This design was run with modified .lib files in place of the original ASAP7 PDK's. Gate delays, capacitances and power were changed (see the excerpt below), so these are not the results of the original ASAP7. The PDK's .lef, .gds and wire RC files are unchanged.

<file path="config.mk">
export PLATFORM = asap7
export DESIGN_NAME = prioritized_dispatcher
export DESIGN_NICKNAME = d
export VERILOG_FILES = /design/src/rtl/prioritized_dispatcher.sv
export SDC_FILE = /design/constraint.sdc
export NUM_CORES = 1
export LEC_CHECK = 0
export ABC_AREA = 1
export BC_NLDM_LIB_FILES = /design/modified/asap7sc7p5t_AO_RVT_FF_nldm_211120.lib /design/modified/asap7sc7p5t_INVBUF_RVT_FF_nldm_220122.lib /design/modified/asap7sc7p5t_OA_RVT_FF_nldm_211120.lib /design/modified/asap7sc7p5t_SIMPLE_RVT_FF_nldm_211120.lib /design/modified/asap7sc7p5t_SEQ_RVT_FF_nldm_220123.lib
export BUFFER_PORTS_ARGS = -buffer_cell BUFx2_ASAP7_75t_R
export CORE_MARGIN = 1
export CORE_UTILIZATION = 40
export CORNER = BC
export CTS_CLUSTER_DIAMETER = 20
export DETAILED_ROUTE_END_ITERATION = 10
export PLACE_DENSITY_LB_ADDON = 0.25
export SYNTH_ARGS = -nofsm -noshare
export SYNTH_HDL_FRONTEND = slang
export SYNTH_SLANG_ARGS = --single-unit
export TNS_END_PERCENT = 1
</file>
<file path="constraint.sdc">
# times in ps, capacitances in fF
create_clock -name clk -period 267 [get_ports clk]
set_clock_uncertainty 15 [all_clocks]
set_input_delay 13.35 -clock clk [delete_from_list [all_inputs] [get_ports clk]]
set_output_delay 13.35 -clock clk [all_outputs]
set_load 5 [all_outputs]
</file>
<file path="src/rtl/prioritized_dispatcher.sv">
// Single-input dispatcher: each accepted word goes to the free one-entry output slot
// whose priority_list value is smallest. Slots drive out_valid/out_data straight from flops.
module prioritized_dispatcher #(
    parameter int          data_width        = 8,
    parameter int          number_of_outputs = 4,
    parameter int unsigned priority_list [number_of_outputs-1:0] = '{3, 1, 2, 0}
) (
    input  logic                  clk,
    input  logic                  rst,
    input  logic [data_width-1:0] in_data,
    input  logic                  in_valid,
    output logic                  in_ready,
    output logic [data_width-1:0] out_data  [number_of_outputs-1:0],
    output logic                  out_valid [number_of_outputs-1:0],
    input  logic                  out_ready [number_of_outputs-1:0],
    output logic [15:0]           dispatch_count
);

    logic [number_of_outputs-1:0] slot_free;
    logic [number_of_outputs-1:0] slot_sel;
    logic                         sel_found;
    int unsigned                  sel_prio;
    logic                         transfer;

    // A slot that is draining this cycle counts as free, so it can be refilled without a bubble.
    always_comb begin
        slot_free = '0;
        for (int i = 0; i < number_of_outputs; i++) begin
            slot_free[i] = !out_valid[i] || out_ready[i];
        end
    end

    assign in_ready = |slot_free;
    assign transfer = in_valid && in_ready;

    // Equal priority values resolve to the lower port index.
    always_comb begin
        slot_sel  = '0;
        sel_found = 1'b0;
        sel_prio  = '0;
        for (int i = 0; i < number_of_outputs; i++) begin
            if (slot_free[i] && (!sel_found || priority_list[i] < sel_prio)) begin
                slot_sel    = '0;
                slot_sel[i] = 1'b1;
                sel_found   = 1'b1;
                sel_prio    = priority_list[i];
            end
        end
    end

    always_ff @(posedge clk) begin
        if (rst) begin
            for (int i = 0; i < number_of_outputs; i++) begin
                out_valid[i] <= 1'b0;
                out_data[i]  <= '0;
            end
            dispatch_count <= '0;
        end else begin
            for (int i = 0; i < number_of_outputs; i++) begin
                if (transfer && slot_sel[i]) begin
                    out_valid[i] <= 1'b1;
                    out_data[i]  <= in_data;
                end else if (out_valid[i] && out_ready[i]) begin
                    out_valid[i] <= 1'b0;
                end
            end
            if (transfer) begin
                dispatch_count <= dispatch_count + 16'd1;
            end
        end
    end

endmodule

</file>
<file path="asap7_excerpts/config.mk">
# Some lines of asap7/config.mk
# The design's config.mk overrides what is set with ?=.
export DONT_USE_CELLS          = *x1p*_ASAP7* *xp*_ASAP7*
export DONT_USE_CELLS          += SDF* ICG*
export PLACE_DENSITY ?= 0.60
export MIN_ROUTING_LAYER       ?= M2
export MIN_CLK_ROUTING_LAYER   ?= M4
export MAX_ROUTING_LAYER       ?= M7
</file>
<file path="asap7_excerpts/tech.lef">
# Some lines of asap7/lef/asap7_tech_1x_201209.lef
LAYER M2
  TYPE ROUTING ;
  DIRECTION HORIZONTAL ;
  WIDTH 0.018 ;
  PITCH 0.045 0.036 ;
END M2
LAYER M3
  TYPE ROUTING ;
  DIRECTION VERTICAL ;
  PITCH 0.036 ;
  WIDTH 0.018 ;
END M3
LAYER M4
  TYPE ROUTING ;
  DIRECTION HORIZONTAL ;
  PITCH 0.048 ;
  WIDTH 0.024 ;
END M4
LAYER M5
  TYPE ROUTING ;
  DIRECTION VERTICAL ;
  PITCH 0.048 ;
  WIDTH 0.024 ;
END M5
LAYER M6
  TYPE ROUTING ;
  DIRECTION HORIZONTAL ;
  PITCH 0.064 ;
  WIDTH 0.032 ;
END M6
LAYER M7
  TYPE ROUTING ;
  DIRECTION VERTICAL ;
  PITCH 0.064 ;
  WIDTH 0.032 ;
  TYPE ROUTING ;
  DIRECTION VERTICAL ;
END M7
# Some lines of asap7/lef/asap7sc7p5t_28_R_1x_220121a.lef
SITE asap7sc7p5t
  CLASS CORE ;
  SIZE 0.054 BY 0.270 ;
END asap7sc7p5t
</file>
<file path="asap7_excerpts/setRC.tcl">
# Some lines of asap7/setRC.tcl
# Resistance in kohm and capacitance in fF, per um of wire. Final timing uses extracted values instead.
set_layer_rc -layer M2 -resistance 4.62311E-02 -capacitance 1.84542E-01
set_layer_rc -layer M3 -resistance 3.63251E-02 -capacitance 1.53955E-01
set_layer_rc -layer M4 -resistance 2.03083E-02 -capacitance 1.89434E-01
set_layer_rc -layer M5 -resistance 1.93005E-02 -capacitance 1.71593E-01
set_layer_rc -layer M6 -resistance 1.18619E-02 -capacitance 1.76146E-01
set_layer_rc -layer M7 -resistance 1.25311E-02 -capacitance 1.47030E-01
set_wire_rc -signal -resistance 3.23151E-02 -capacitance 1.73323E-01
set_wire_rc -clock -resistance 5.13971E-02 -capacitance 1.44549E-01
</file>
<file path="asap7_excerpts/modified/cells.lib">
/* modified .lib (not the original values) */
/* Excerpt of the modified library that the flow read. Cells: for some kinds of gate, the type with
   the most total area after synthesis of the first run. Some cells of the worst setup path after
   layout of the first run are included. Delay tables are given for some arcs of that path, cut to
   the rows and columns near its slews and loads. The other tables are samples, cut to their first
   index points. Units and nominal conditions, the same in each file, are given once. Everything
   else is left out. */
/* /design/modified/asap7sc7p5t_AO_RVT_FF_nldm_211120.lib (modified) */
library (asap7sc7p5t_AO_RVT_FF_nldm_211120) {
  delay_model : table_lookup;
  capacitive_load_unit (1,ff);
  leakage_power_unit : "1pW";
  time_unit : "1ps";
  voltage_unit : "1V";
  nom_voltage : 0.77;
  lu_table_template (delay_template_7x7_x1) {
    variable_1 : input_net_transition;
    variable_2 : total_output_net_capacitance;
  }
  power_lut_template (power_template_7x7_x1) {
    variable_1 : input_transition_time;
    variable_2 : total_output_net_capacitance;
  }
  cell (AOI21x1_ASAP7_75t_R) {
    area : 0.11664;
    leakage_power () {
      value : 126.844;
    }
    pin (Y) {
      direction : output;
      function : "(!A1 * !B) + (!A2 * !B)";
      timing () {
        related_pin : "A1";
        timing_sense : negative_unate;
        timing_type : combinational;
        cell_rise (delay_template_7x7_x1) {
          index_1 ("5, 10, 20");
          index_2 ("0.36, 0.72, 1.44");
          values ( \
            "6.02782, 7.07441, 9.06854", \
            "6.97743, 8.14092, 10.1696", \
            "8.27666, 9.61636, 12.0082" \
          );
        }
      }
      internal_power () {
        related_pin : "B";
        when : "(!A1 * !A2)";
        rise_power (power_template_7x7_x1) {
          index_1 ("5, 10");
          index_2 ("0.36, 0.72, 1.44");
          values ( \
            "0.399504, 0.405386, 0.411499", \
            "0.392781, 0.396044, 0.4018" \
          );
        }
      }
    }
    pin (A1) {
      direction : input;
      capacitance : 1.36377;
    }
    pin (A2) {
      direction : input;
      capacitance : 1.19875;
    }
    pin (B) {
      direction : input;
      capacitance : 1.36578;
    }
  }
}
/* /design/modified/asap7sc7p5t_INVBUF_RVT_FF_nldm_220122.lib (modified) */
library (asap7sc7p5t_INVBUF_RVT_FF_nldm_211120) {
  lu_table_template (delay_template_7x7_x1) {
    variable_1 : input_net_transition;
    variable_2 : total_output_net_capacitance;
  }
  power_lut_template (power_template_7x7_x1) {
    variable_1 : input_transition_time;
    variable_2 : total_output_net_capacitance;
  }
  cell (BUFx2_ASAP7_75t_R) {
    area : 0.0729;
    leakage_power () {
      value : 235.712;
    }
    pin (Y) {
      direction : output;
      function : "A";
      timing () {
        related_pin : "A";
        timing_sense : positive_unate;
        timing_type : combinational;
        cell_rise (delay_template_7x7_x1) {
          index_1 ("40, 80");
          index_2 ("2.88, 5.76, 11.52");
          values ( \
            "40.572, 47.7587, 61.4639", \
            "49.1776, 56.5324, 70.136" \
          );
        }
      }
    }
    pin (A) {
      direction : input;
      capacitance : 0.761695;
    }
  }
  cell (INVx1_ASAP7_75t_R) {
    area : 0.04374;
    leakage_power () {
      value : 53.8167;
    }
    pin (Y) {
      direction : output;
      function : "!A";
      timing () {
        related_pin : "A";
        timing_sense : negative_unate;
        timing_type : combinational;
        cell_rise (delay_template_7x7_x1) {
          index_1 ("10, 20");
          index_2 ("2.88, 5.76, 11.52");
          values ( \
            "21.6517, 34.723, 60.6635", \
            "27.6478, 40.726, 66.5841" \
          );
        }
      }
      internal_power () {
        related_pin : "A";
        rise_power (power_template_7x7_x1) {
          index_1 ("5, 10");
          index_2 ("0.72, 1.44, 2.88");
          values ( \
            "0.110841, 0.114156, 0.116876", \
            "0.106721, 0.108716, 0.110735" \
          );
        }
      }
    }
    pin (A) {
      direction : input;
      capacitance : 0.731576;
    }
  }
}
/* /design/modified/asap7sc7p5t_OA_RVT_FF_nldm_211120.lib (modified) */
library (asap7sc7p5t_OA_RVT_FF_nldm_211120) {
  lu_table_template (delay_template_7x7_x1) {
    variable_1 : input_net_transition;
    variable_2 : total_output_net_capacitance;
  }
  cell (OA21x2_ASAP7_75t_R) {
    area : 0.10206;
    leakage_power () {
      value : 163.382;
    }
    pin (Y) {
      direction : output;
      function : "(A1 * B) + (A2 * B)";
      timing () {
        related_pin : "A1";
        timing_sense : positive_unate;
        timing_type : combinational;
        cell_rise (delay_template_7x7_x1) {
          index_1 ("5, 10, 20");
          index_2 ("1.44, 2.88");
          values ( \
            "17.8315, 20.7166", \
            "19.4977, 22.3835", \
            "22.6922, 25.5483" \
          );
        }
      }
    }
    pin (A1) {
      direction : input;
      capacitance : 0.735845;
    }
    pin (A2) {
      direction : input;
      capacitance : 0.771703;
    }
    pin (B) {
      direction : input;
      capacitance : 0.757222;
    }
  }
}
/* /design/modified/asap7sc7p5t_SIMPLE_RVT_FF_nldm_211120.lib (modified) */
library (asap7sc7p5t_SIMPLE_RVT_FF_nldm_250407) {
  lu_table_template (delay_template_7x7) {
    variable_1 : input_net_transition;
    variable_2 : total_output_net_capacitance;
  }
  cell (AND2x2_ASAP7_75t_R) {
    area : 0.08748;
    cell_leakage_power : 247.666;
    leakage_power () {
      value : 247.666;
    }
    pin (Y) {
      direction : output;
      function : "(A * B)";
      timing () {
        related_pin : "A";
        timing_sense : positive_unate;
        timing_type : combinational;
        cell_rise (delay_template_7x7) {
          index_1 ("5, 10, 20");
          index_2 ("1.44, 2.88");
          values ( \
            "13.7802, 16.1398", \
            "14.7, 17.0573", \
            "16.3415, 18.7114" \
          );
        }
      }
    }
    pin (A) {
      direction : input;
      capacitance : 0.706909;
    }
    pin (B) {
      direction : input;
      capacitance : 0.721264;
    }
  }
  cell (NAND2x1_ASAP7_75t_R) {
    area : 0.08748;
    cell_leakage_power : 104.423;
    leakage_power () {
      value : 104.423;
    }
    pin (Y) {
      direction : output;
      function : "(!A) + (!B)";
      timing () {
        related_pin : "A";
        timing_sense : negative_unate;
        timing_type : combinational;
        cell_rise (delay_template_7x7) {
          index_1 ("5, 10");
          index_2 ("0.72, 1.44");
          values ( \
            "12.4855, 15.7091", \
            "15.1243, 18.3672" \
          );
        }
      }
    }
    pin (A) {
      direction : input;
      capacitance : 1.24083;
    }
    pin (B) {
      direction : input;
      capacitance : 1.24263;
    }
  }
  cell (NOR2x1_ASAP7_75t_R) {
    area : 0.08748;
    cell_leakage_power : 76.149;
    leakage_power () {
      value : 76.149;
    }
    pin (Y) {
      direction : output;
      function : "(!A * !B)";
      timing () {
        related_pin : "A";
        timing_sense : negative_unate;
        timing_type : combinational;
        cell_rise (delay_template_7x7) {
          index_1 ("5, 10");
          index_2 ("0.72, 1.44");
          values ( \
            "9.88478, 12.6369", \
            "11.6603, 14.5002" \
          );
        }
      }
    }
    pin (A) {
      direction : input;
      capacitance : 1.26375;
    }
    pin (B) {
      direction : input;
      capacitance : 1.28086;
    }
  }
  cell (OR2x2_ASAP7_75t_R) {
    area : 0.08748;
    cell_leakage_power : 166.606;
    leakage_power () {
      value : 166.606;
    }
    pin (Y) {
      direction : output;
      function : "(A) + (B)";
      timing () {
        related_pin : "A";
        timing_sense : positive_unate;
        timing_type : combinational;
        cell_rise (delay_template_7x7) {
          index_1 ("5, 10");
          index_2 ("1.44, 2.88");
          values ( \
            "16.1406, 18.8021", \
            "17.9042, 20.5588" \
          );
        }
      }
    }
    pin (A) {
      direction : input;
      capacitance : 0.528189;
    }
    pin (B) {
      direction : input;
      capacitance : 0.526279;
    }
  }
}
/* /design/modified/asap7sc7p5t_SEQ_RVT_FF_nldm_220123.lib (modified) */
library (asap7sc7p5t_SEQ_RVT_FF_nldm_220123) {
  lu_table_template (delay_template_7x7) {
    variable_1 : input_net_transition;
    variable_2 : total_output_net_capacitance;
  }
  power_lut_template (passive_power_template_7x1) {
    variable_1 : input_transition_time;
  }
  cell (DFFHQNx1_ASAP7_75t_R) {
    area : 0.2916;
    leakage_power () {
      value : 412.913;
    }
    pin (QN) {
      direction : output;
      function : "IQN";
      timing () {
        related_pin : "CLK";
        timing_sense : non_unate;
        timing_type : rising_edge;
        cell_fall (delay_template_7x7) {
          index_1 ("40, 80, 160");
          index_2 ("0.72, 1.44, 2.88");
          values ( \
            "38.3735, 41.7566, 47.2386", \
            "43.2858, 46.6718, 52.1507", \
            "49.6854, 53.0515, 58.5338" \
          );
        }
      }
    }
    pin (CLK) {
      direction : input;
      capacitance : 0.678613;
      internal_power () {
        when : "(!D * !QN)";
        fall_power (passive_power_template_7x1) {
          index_1 ("5, 10");
          values ( \
            "0.729938, 0.724046" \
          );
        }
      }
    }
    pin (D) {
      direction : input;
      capacitance : 0.807755;
    }
    ff (IQN,IQNN) {
      clocked_on : "CLK";
      next_state : "!D";
    }
  }
}
</file>
# results with the modified .lib
* Use of the excerpt's cells after synthesis of the first run
** Cells by type
- DFFHQNx1 :: number 52, total area 15.163 um2
- AOI21x1 :: number 29, total area 3.383 um2
- INVx1 :: number 72, total area 3.149 um2
- OA21x2 :: number 24, total area 2.449 um2
- AND2x2 :: number 22, total area 1.925 um2
- NOR2x1 :: number 15, total area 1.312 um2
- NAND2x1 :: number 13, total area 1.137 um2
- OR2x2 :: number 9, total area 0.787 um2
- BUFx2 :: number 4, total area 0.292 um2
- other types (12) :: number 56, total area 5.759 um2
- all cells :: number 296, total area 35.356 um2

* Cell delays on the worst setup path of the routed design of the first run
Loads are pin plus wire capacitance. Wire resistance can move a delay away from a plain table lookup.
** Start of the path
- Kind :: register -> output
- Launch clock arrival :: 84.4 ps
** Arc by arc
- DFFHQNx1 :: pins CLK -> QN, transitions rise -> fall, wire delay to the input 0.0 ps, input slew 69.2 ps, fanout 2, load capacitance 2.05 fF, arc delay 47.6 ps
- INVx1 :: pins A -> Y, transitions fall -> rise, wire delay to the input 0.1 ps, input slew 19.9 ps, fanout 6, load capacitance 6.42 fF, arc delay 43.3 ps
- BUFx2 :: pins A -> Y, transitions rise -> rise, wire delay to the input 0.9 ps, input slew 72.9 ps, fanout 1, load capacitance 5.21 fF, arc delay 53.3 ps
** End of the path
- Arrival :: 230.2 ps
- Data required time :: 238.7 ps
- Slack :: 8.5 ps

# results with the modified .lib
==> flow_summary.ini, run 1 <==
[run_status]
outcome = completed

[floorplanning]
die_w_um = 11.4
num_rows = 34
fp.dieH_um = 11.4
io_pins = 68
core_um2 = 85.8
dieArea_um2 = 130
initial_core_util_pct = 41.2

[cells_and_area]
drive_above_1_share_pct = 46.1
utilization_pct = 53.3
final.fill_count = 498
nets = 423
final_cell_area_um2 = 45.7
area_delta_synth_final_pct = 29.3
diodes = 0

[logic_synthesis]
synthFlopType = DFFHQNx1
async_flop_share_pct = 0
yosysMostFrequentCell = INVx1
ys_seq_elements = 52
yosys_warnings = 1
synth_area_um2 = 35.4
syn_inst = 296
avgSynthCellArea_um2 = 0.119
ys_types = 21
yosys.area.top_type = DFFHQNx1
synth_nets = 311
synth_area_leaders = DFFHQNx1 43%, AOI21x1 9.6%, INVx1 8.9%
netlist.area_leader.share_pct = 42.9
synth_common_cells = 72 x INVx1, 52 x DFFHQNx1, 29 x AOI21x1
yosysSeqAreaShare_pct = 42.9

[cts]
cts_buffer_depth = 2
root_buffer = BUFx2
numCtsBuffers = 5
clock_latency_ps = 85
clk_pin_slew_ps = 69
cts_tree = done
cts_sinks = 52
htreeDepth = 2

[sta]
finalHoldViolCount = 0
whs_ps = 5.54
post-route-period-util_pct = 96.8
maxSlewHeadroom_pct = 56.4
fmax_mhz = 3870
rsz0062_at_grt = false
slew_violations = 0
tns_ps = 0
setup_viol = 0
min_period_ps = 259
tightest_slew_ps = 139

[global_route]
grt_overflow = 0
grt_pass1_vias = 2696
grt_pass1_wl_mm = 1.19
grt_max_degree = 28
track_usage_pct = 6.78

[detailed_routing]
via_count = 2747
post_drt_wl_per_cell_um = 1.52
route.detailed.drc = 0
postRouteAntennaNets = 0
viasPerCell = 5.77
drt_pass1_iterations = 2
dr_wl_m3_um = 352
wl_m2_um = 274
routed_wl_um = 722
drt_iter0_drc = 87
wl_m4_um = 65

[critical_path]
cp.required_ps = 239
path_cells = INVx1 > BUFx2
start_kind = flip-flop
end_kind = primary output
cp_slowest_cell = BUFx2
critPathMaxFanout = 6
worstPathArrival_ps = 230
crit_family = buffers and inverters
max_stage_delay_ps = 53
path_buf_inv = 2
criticalPathCategory = reg -> out

[power]
ir_worst_vdd_uv = 3740
total_power_uw = 533
p_leak_nw = 65.3
power_per_cell_area_nw_per_um2 = 11700

[placed_design]
placed_area_um2 = 41.9
routabilityCongestion = 0.534
hpwl_um = 532
io_buffer_count = 67

[min_path]
hp-class = in -> reg

[flow_run]
maxCapViolCount = 0
## logic make-up (layout without fill, tap and decap cells)
logic type | count (synthesis) | count (layout) | share of synthesized area (%)
and+or+nand+nor | 82 | 82 | 21.1
AOI/OAI and AO/OA | 81 | 81 | 24.8
buffers and inverters | 81 | 193 | 11.2
DFF | 52 | 52 | 42.9
## path summary, 6_finish.rpt
kind,start,end,slack (ps),cells after the start
max reg2reg,out_valid[2],out_data[30],13,6
max,dispatch_count[6],dispatch_count[6],8,2
min reg2reg,out_data[24],out_data[24],21,1
min,in_data[5],out_data[13],6,5
## flip-flops by register name (all words and copies together), names as in the netlist
signal	count
out_data	32
dispatch_count	16
out_valid	4
## metal layers
metal	vias up	global-route usage (%)	part of all wire, %
M1	1148	-	-
M5	0	2.08	4.0
M6	0	0	0
M4	40	2.89	9.0
M7	-	0	0
M2	1410	14.1	38
M3	149	13.9	49
## tightest hold or removal path, stage by stage
cell and delay (ps):
BUFx2 19, BUFx2 24, BUFx2 23, BUFx2 25
OA21x2 20
## cells in the final DEF, fill, tap and decap left out, types with 5 or more instances in the layout
| master | netlist | layout |
|---|---|---|
| AND2x2 | 22 | 21 |
| AND3x1 | 15 | 15 |
| AND4x1 | 5 | 5 |
| AO21x1 | 14 | 14 |
| AOI21x1 | 29 | 29 |
| BUFx2 | 4 | 111 |
| BUFx3 | 3 | 6 |
| DFFHQNx1 | 52 | 52 |
| INVx1 | 72 | 72 |
| NAND2x1 | 13 | 13 |
| NOR2x1 | 15 | 14 |
| OA211x2 | 8 | 8 |
| OA21x2 | 24 | 24 |
| OAI21x1 | 5 | 5 |
| OR2x2 | 9 | 9 |
## through the flow
step | setup WS [ps] | cells
CTS | 2.07 | 474
global route | 0.560 | 476
floorplan | 27.0 | 296
finish | 8.49 | 476
detailed placement | 10.4 | 427
global placement | 16.8 | 427
## what timing repair did
item,in CTS,in global routing
pin swaps,3,2
setup buffers,1,1
gates cloned,0,0
hold buffers,39,1
gates resized for setup,3,4
endpoints found under the setup margin,1,1
hold endpoints to repair,47,1
## cell type report
cell class | count | area [µm²] | share of cell area, %
sequential | 52 | 15.2 | 33.2
timing repair buffer | 114 | 8.54 | 18.7
multi-input combinational | 163 | 16.3 | 35.8
clock buffer | 5 | 0.365 | 0.797
clock inverter | 2 | 0.117 | 0.255
inverter | 72 | 3.19 | 6.99
tap | 68 | 1.98 | 4.34
## report_power, final
group,internal [mW],leakage [nW],switching [mW]
combinational,0.0364,41.3,0.0501
sequential,0.307,23.3,0.00319
clock,0.0234,0.697,0.113
total,0.367,65.3,0.166
Power figures use the tool's default switching activity.
==> run 2: changes to the inputs <==
--- a/config.mk
+++ b/config.mk
@@ -11,9 +11,10 @@
 export CORE_MARGIN = 1
 export CORE_UTILIZATION = 40
 export CORNER = BC
+export CTS_BUF_LIST = BUFx4_ASAP7_75t_R
 export CTS_CLUSTER_DIAMETER = 20
 export DETAILED_ROUTE_END_ITERATION = 10
-export PLACE_DENSITY_LB_ADDON = 0.25
+export PLACE_DENSITY = 0.64
 export SYNTH_ARGS = -nofsm -noshare
 export SYNTH_HDL_FRONTEND = slang
 export SYNTH_SLANG_ARGS = --single-unit
==> constraint.sdc (replaced) <==
# times in ps, capacitances in fF
create_clock -name clk -period 250 [get_ports clk]
set_clock_uncertainty 15 [all_clocks]
set_input_delay 12.5 -clock clk [delete_from_list [all_inputs] [get_ports clk]]
set_output_delay 12.5 -clock clk [all_outputs]
set_load 5 [all_outputs]
# results with the modified .lib
==> flow_summary.ini, run 2 (synthesized netlist as in run 1, its figures left out) <==
[floorplanning]
die_w_um = 11.4
io_pins = 68
fp.dieH_um = 11.4
initial_core_util_pct = 41.2
core_um2 = 85.8
dieArea_um2 = 130
num_rows = 34

[cts]
cts_post_setup_buffers_inserted = 0
cts_tree = done
root_buffer = BUFx4
clock_latency_ps = 85
clk_pin_slew_ps = 43
cts_sinks = 52
htreeDepth = 2
numCtsBuffers = 5
cts_buffer_depth = 2

[placed_design]
pre_cts_ws_ps = -1.74
routabilityCongestion = 0.530
hpwl_um = 540
dp.cells = 431
io_buffer_count = 67
placed_area_um2 = 42.3

[sta]
finalHoldViolCount = 0
maxSlewHeadroom_pct = 71.8
post-route-period-util_pct = 100
setup_viol = 1
slew_violations = 0
setup_ws_ps = -0.493
fmax_mhz = 3990
tightest_slew_ps = 90.1
min_period_ps = 250
rsz0062_at_grt = true

[cells_and_area]
largest_register_ffs = 32
nets = 423
mostFrequentLayoutCell = BUFx2
drive_above_1_share_pct = 47.1
final.fill_count = 496
final_cells = 476
final_cell_mix = 103 x BUFx2, 67 x INVx1, 52 x DFFHQNx1
diodes = 0
final_cell_area_um2 = 46.1
reg.largest.list = out_data: 32 flops, dispatch_count: 16 flops, out_valid: 4 flops
area_delta_synth_final_pct = 30.3
max_flop_register = out_data

[detailed_routing]
drt_pass1_iterations = 3
postRouteAntennaNets = 0
routed_wl_um = 720
viasPerCell = 5.64
via_count = 2686
drt_iter0_drc = 65
route.detailed.drc = 0
post_drt_wl_per_cell_um = 1.51

[global_route]
use_m2_pct = 14.2
gr-usage-m3_pct = 14.4
grt_max_degree = 28
track_usage_pct = 6.92
grt_use_m4_pct = 3.13
grt_pass1_wl_mm = 1.21
grt_pass1_vias = 2730
grt_overflow = 0
grt-busiest-layer = M3

[critical_path]
critPathMaxFanout = 3
path_buf_inv = 2
crit_family = simple AND/OR/NAND/NOR gates
max_stage_delay_ps = 46
cp_slowest_cell = DFFHQNx1
cp.required_ps = 223
start_kind = flip-flop
end_kind = primary output
worstPathArrival_ps = 223
criticalPathCategory = reg -> out
path_cells = NOR2x1 > AND2x2 > AND2x4 > INVx4 > BUFx6f

[flow_run]
maxCapViolCount = 0

[power]
ir_worst_vdd_uv = 4780
p_leak_nw = 66.4
power_per_cell_area_nw_per_um2 = 12700

[min_path]
hp-class = in -> reg

[run_status]
outcome = complete, but fails checks
violations = negative setup slack
==> run 2: changes by cell type in the layout (fill, tap and decap cells not counted) <==
cell	delta
BUFx6f	+2
INVx4	+2
INVx1	-5
NOR2x1	+1
NOR2x2	-1
BUFx3	+1
INVx2	+4
BUFx2	-8
BUFx4	+5
INVx3	-1
==> run 2: repair_timing <==
item | in CTS | in global routing
hold endpoints to repair | 51 | 0
pin swaps | 4 | 0
hold buffers | 38 | 0
resized for setup | 8 | 4
endpoints found under the setup margin | 6 | 12
==> run 2: where the power goes <==
part | leakage (nW) | total, mW | internal, mW | switching [mW]
registers | 23.3 | 0.325 | 0.322 | 0.00334
clock network | 1.25 | 0.169 | 0.0429 | 0.126
logic | 41.8 | 0.0925 | 0.0388 | 0.0537
total | 66.4 | 0.587 | 0.403 | 0.183
==> run 2: per-layer routing <==
layer	up-vias	wire length (µm)
M5	0	24
M4	36	57
M2	1386	281
M3	116	355
M1	1148	-
M6	0	0
M7	-	0
==> run 2: path summary, 6_finish.rpt <==
check,startpoint,endpoint,slack (ps),cells past startpoint
min,out_ready[1],out_valid[1],3,5
max,out_valid[1],in_ready,-0.5,5
min reg2reg,out_data[30],out_data[30],23,1
max reg2reg,out_valid[1],dispatch_count[3],3,7
==> run 2: tightest hold or removal path: cells and delay by family <==
kind / cells / cell delay, ps
AOI/OAI and AO/OA: 1 / 22
and+or+nand+nor: 1 / 16
buffers and inverters: 3 / 65
==> run 2: final cells by class <==
cell class | instances | area [µm²] | area share [%]
Multi-Input combinational cell | 163 | 16.3 | 35.3
Tap cell | 68 | 1.98 | 4.30
Inverter | 72 | 3.25 | 7.06
Timing Repair Buffer | 114 | 8.70 | 18.9
Sequential cell | 52 | 15.2 | 32.9
Clock inverter | 2 | 0.175 | 0.380
Clock buffer | 5 | 0.510 | 1.11
==> run 2: through the flow <==
step / total power [mW] / TNS, ps / hold WS (ps) / util [%]
6_report: 0.587 / -0.493 / 2.62 / 53.7
5_1_grt: 0.603 / -11.5 / 3.16 / 53.7
4_1_cts: 0.591 / -1.52 / 0.530 / 53.6
3_5_place_dp: 0.418 / -4.04 / 20.8 / 49.3
3_3_place_gp: 0.417 / 0 / 20.7 / 49.3
2_1_floorplan: 0.398 / 0 / 5.37 / -
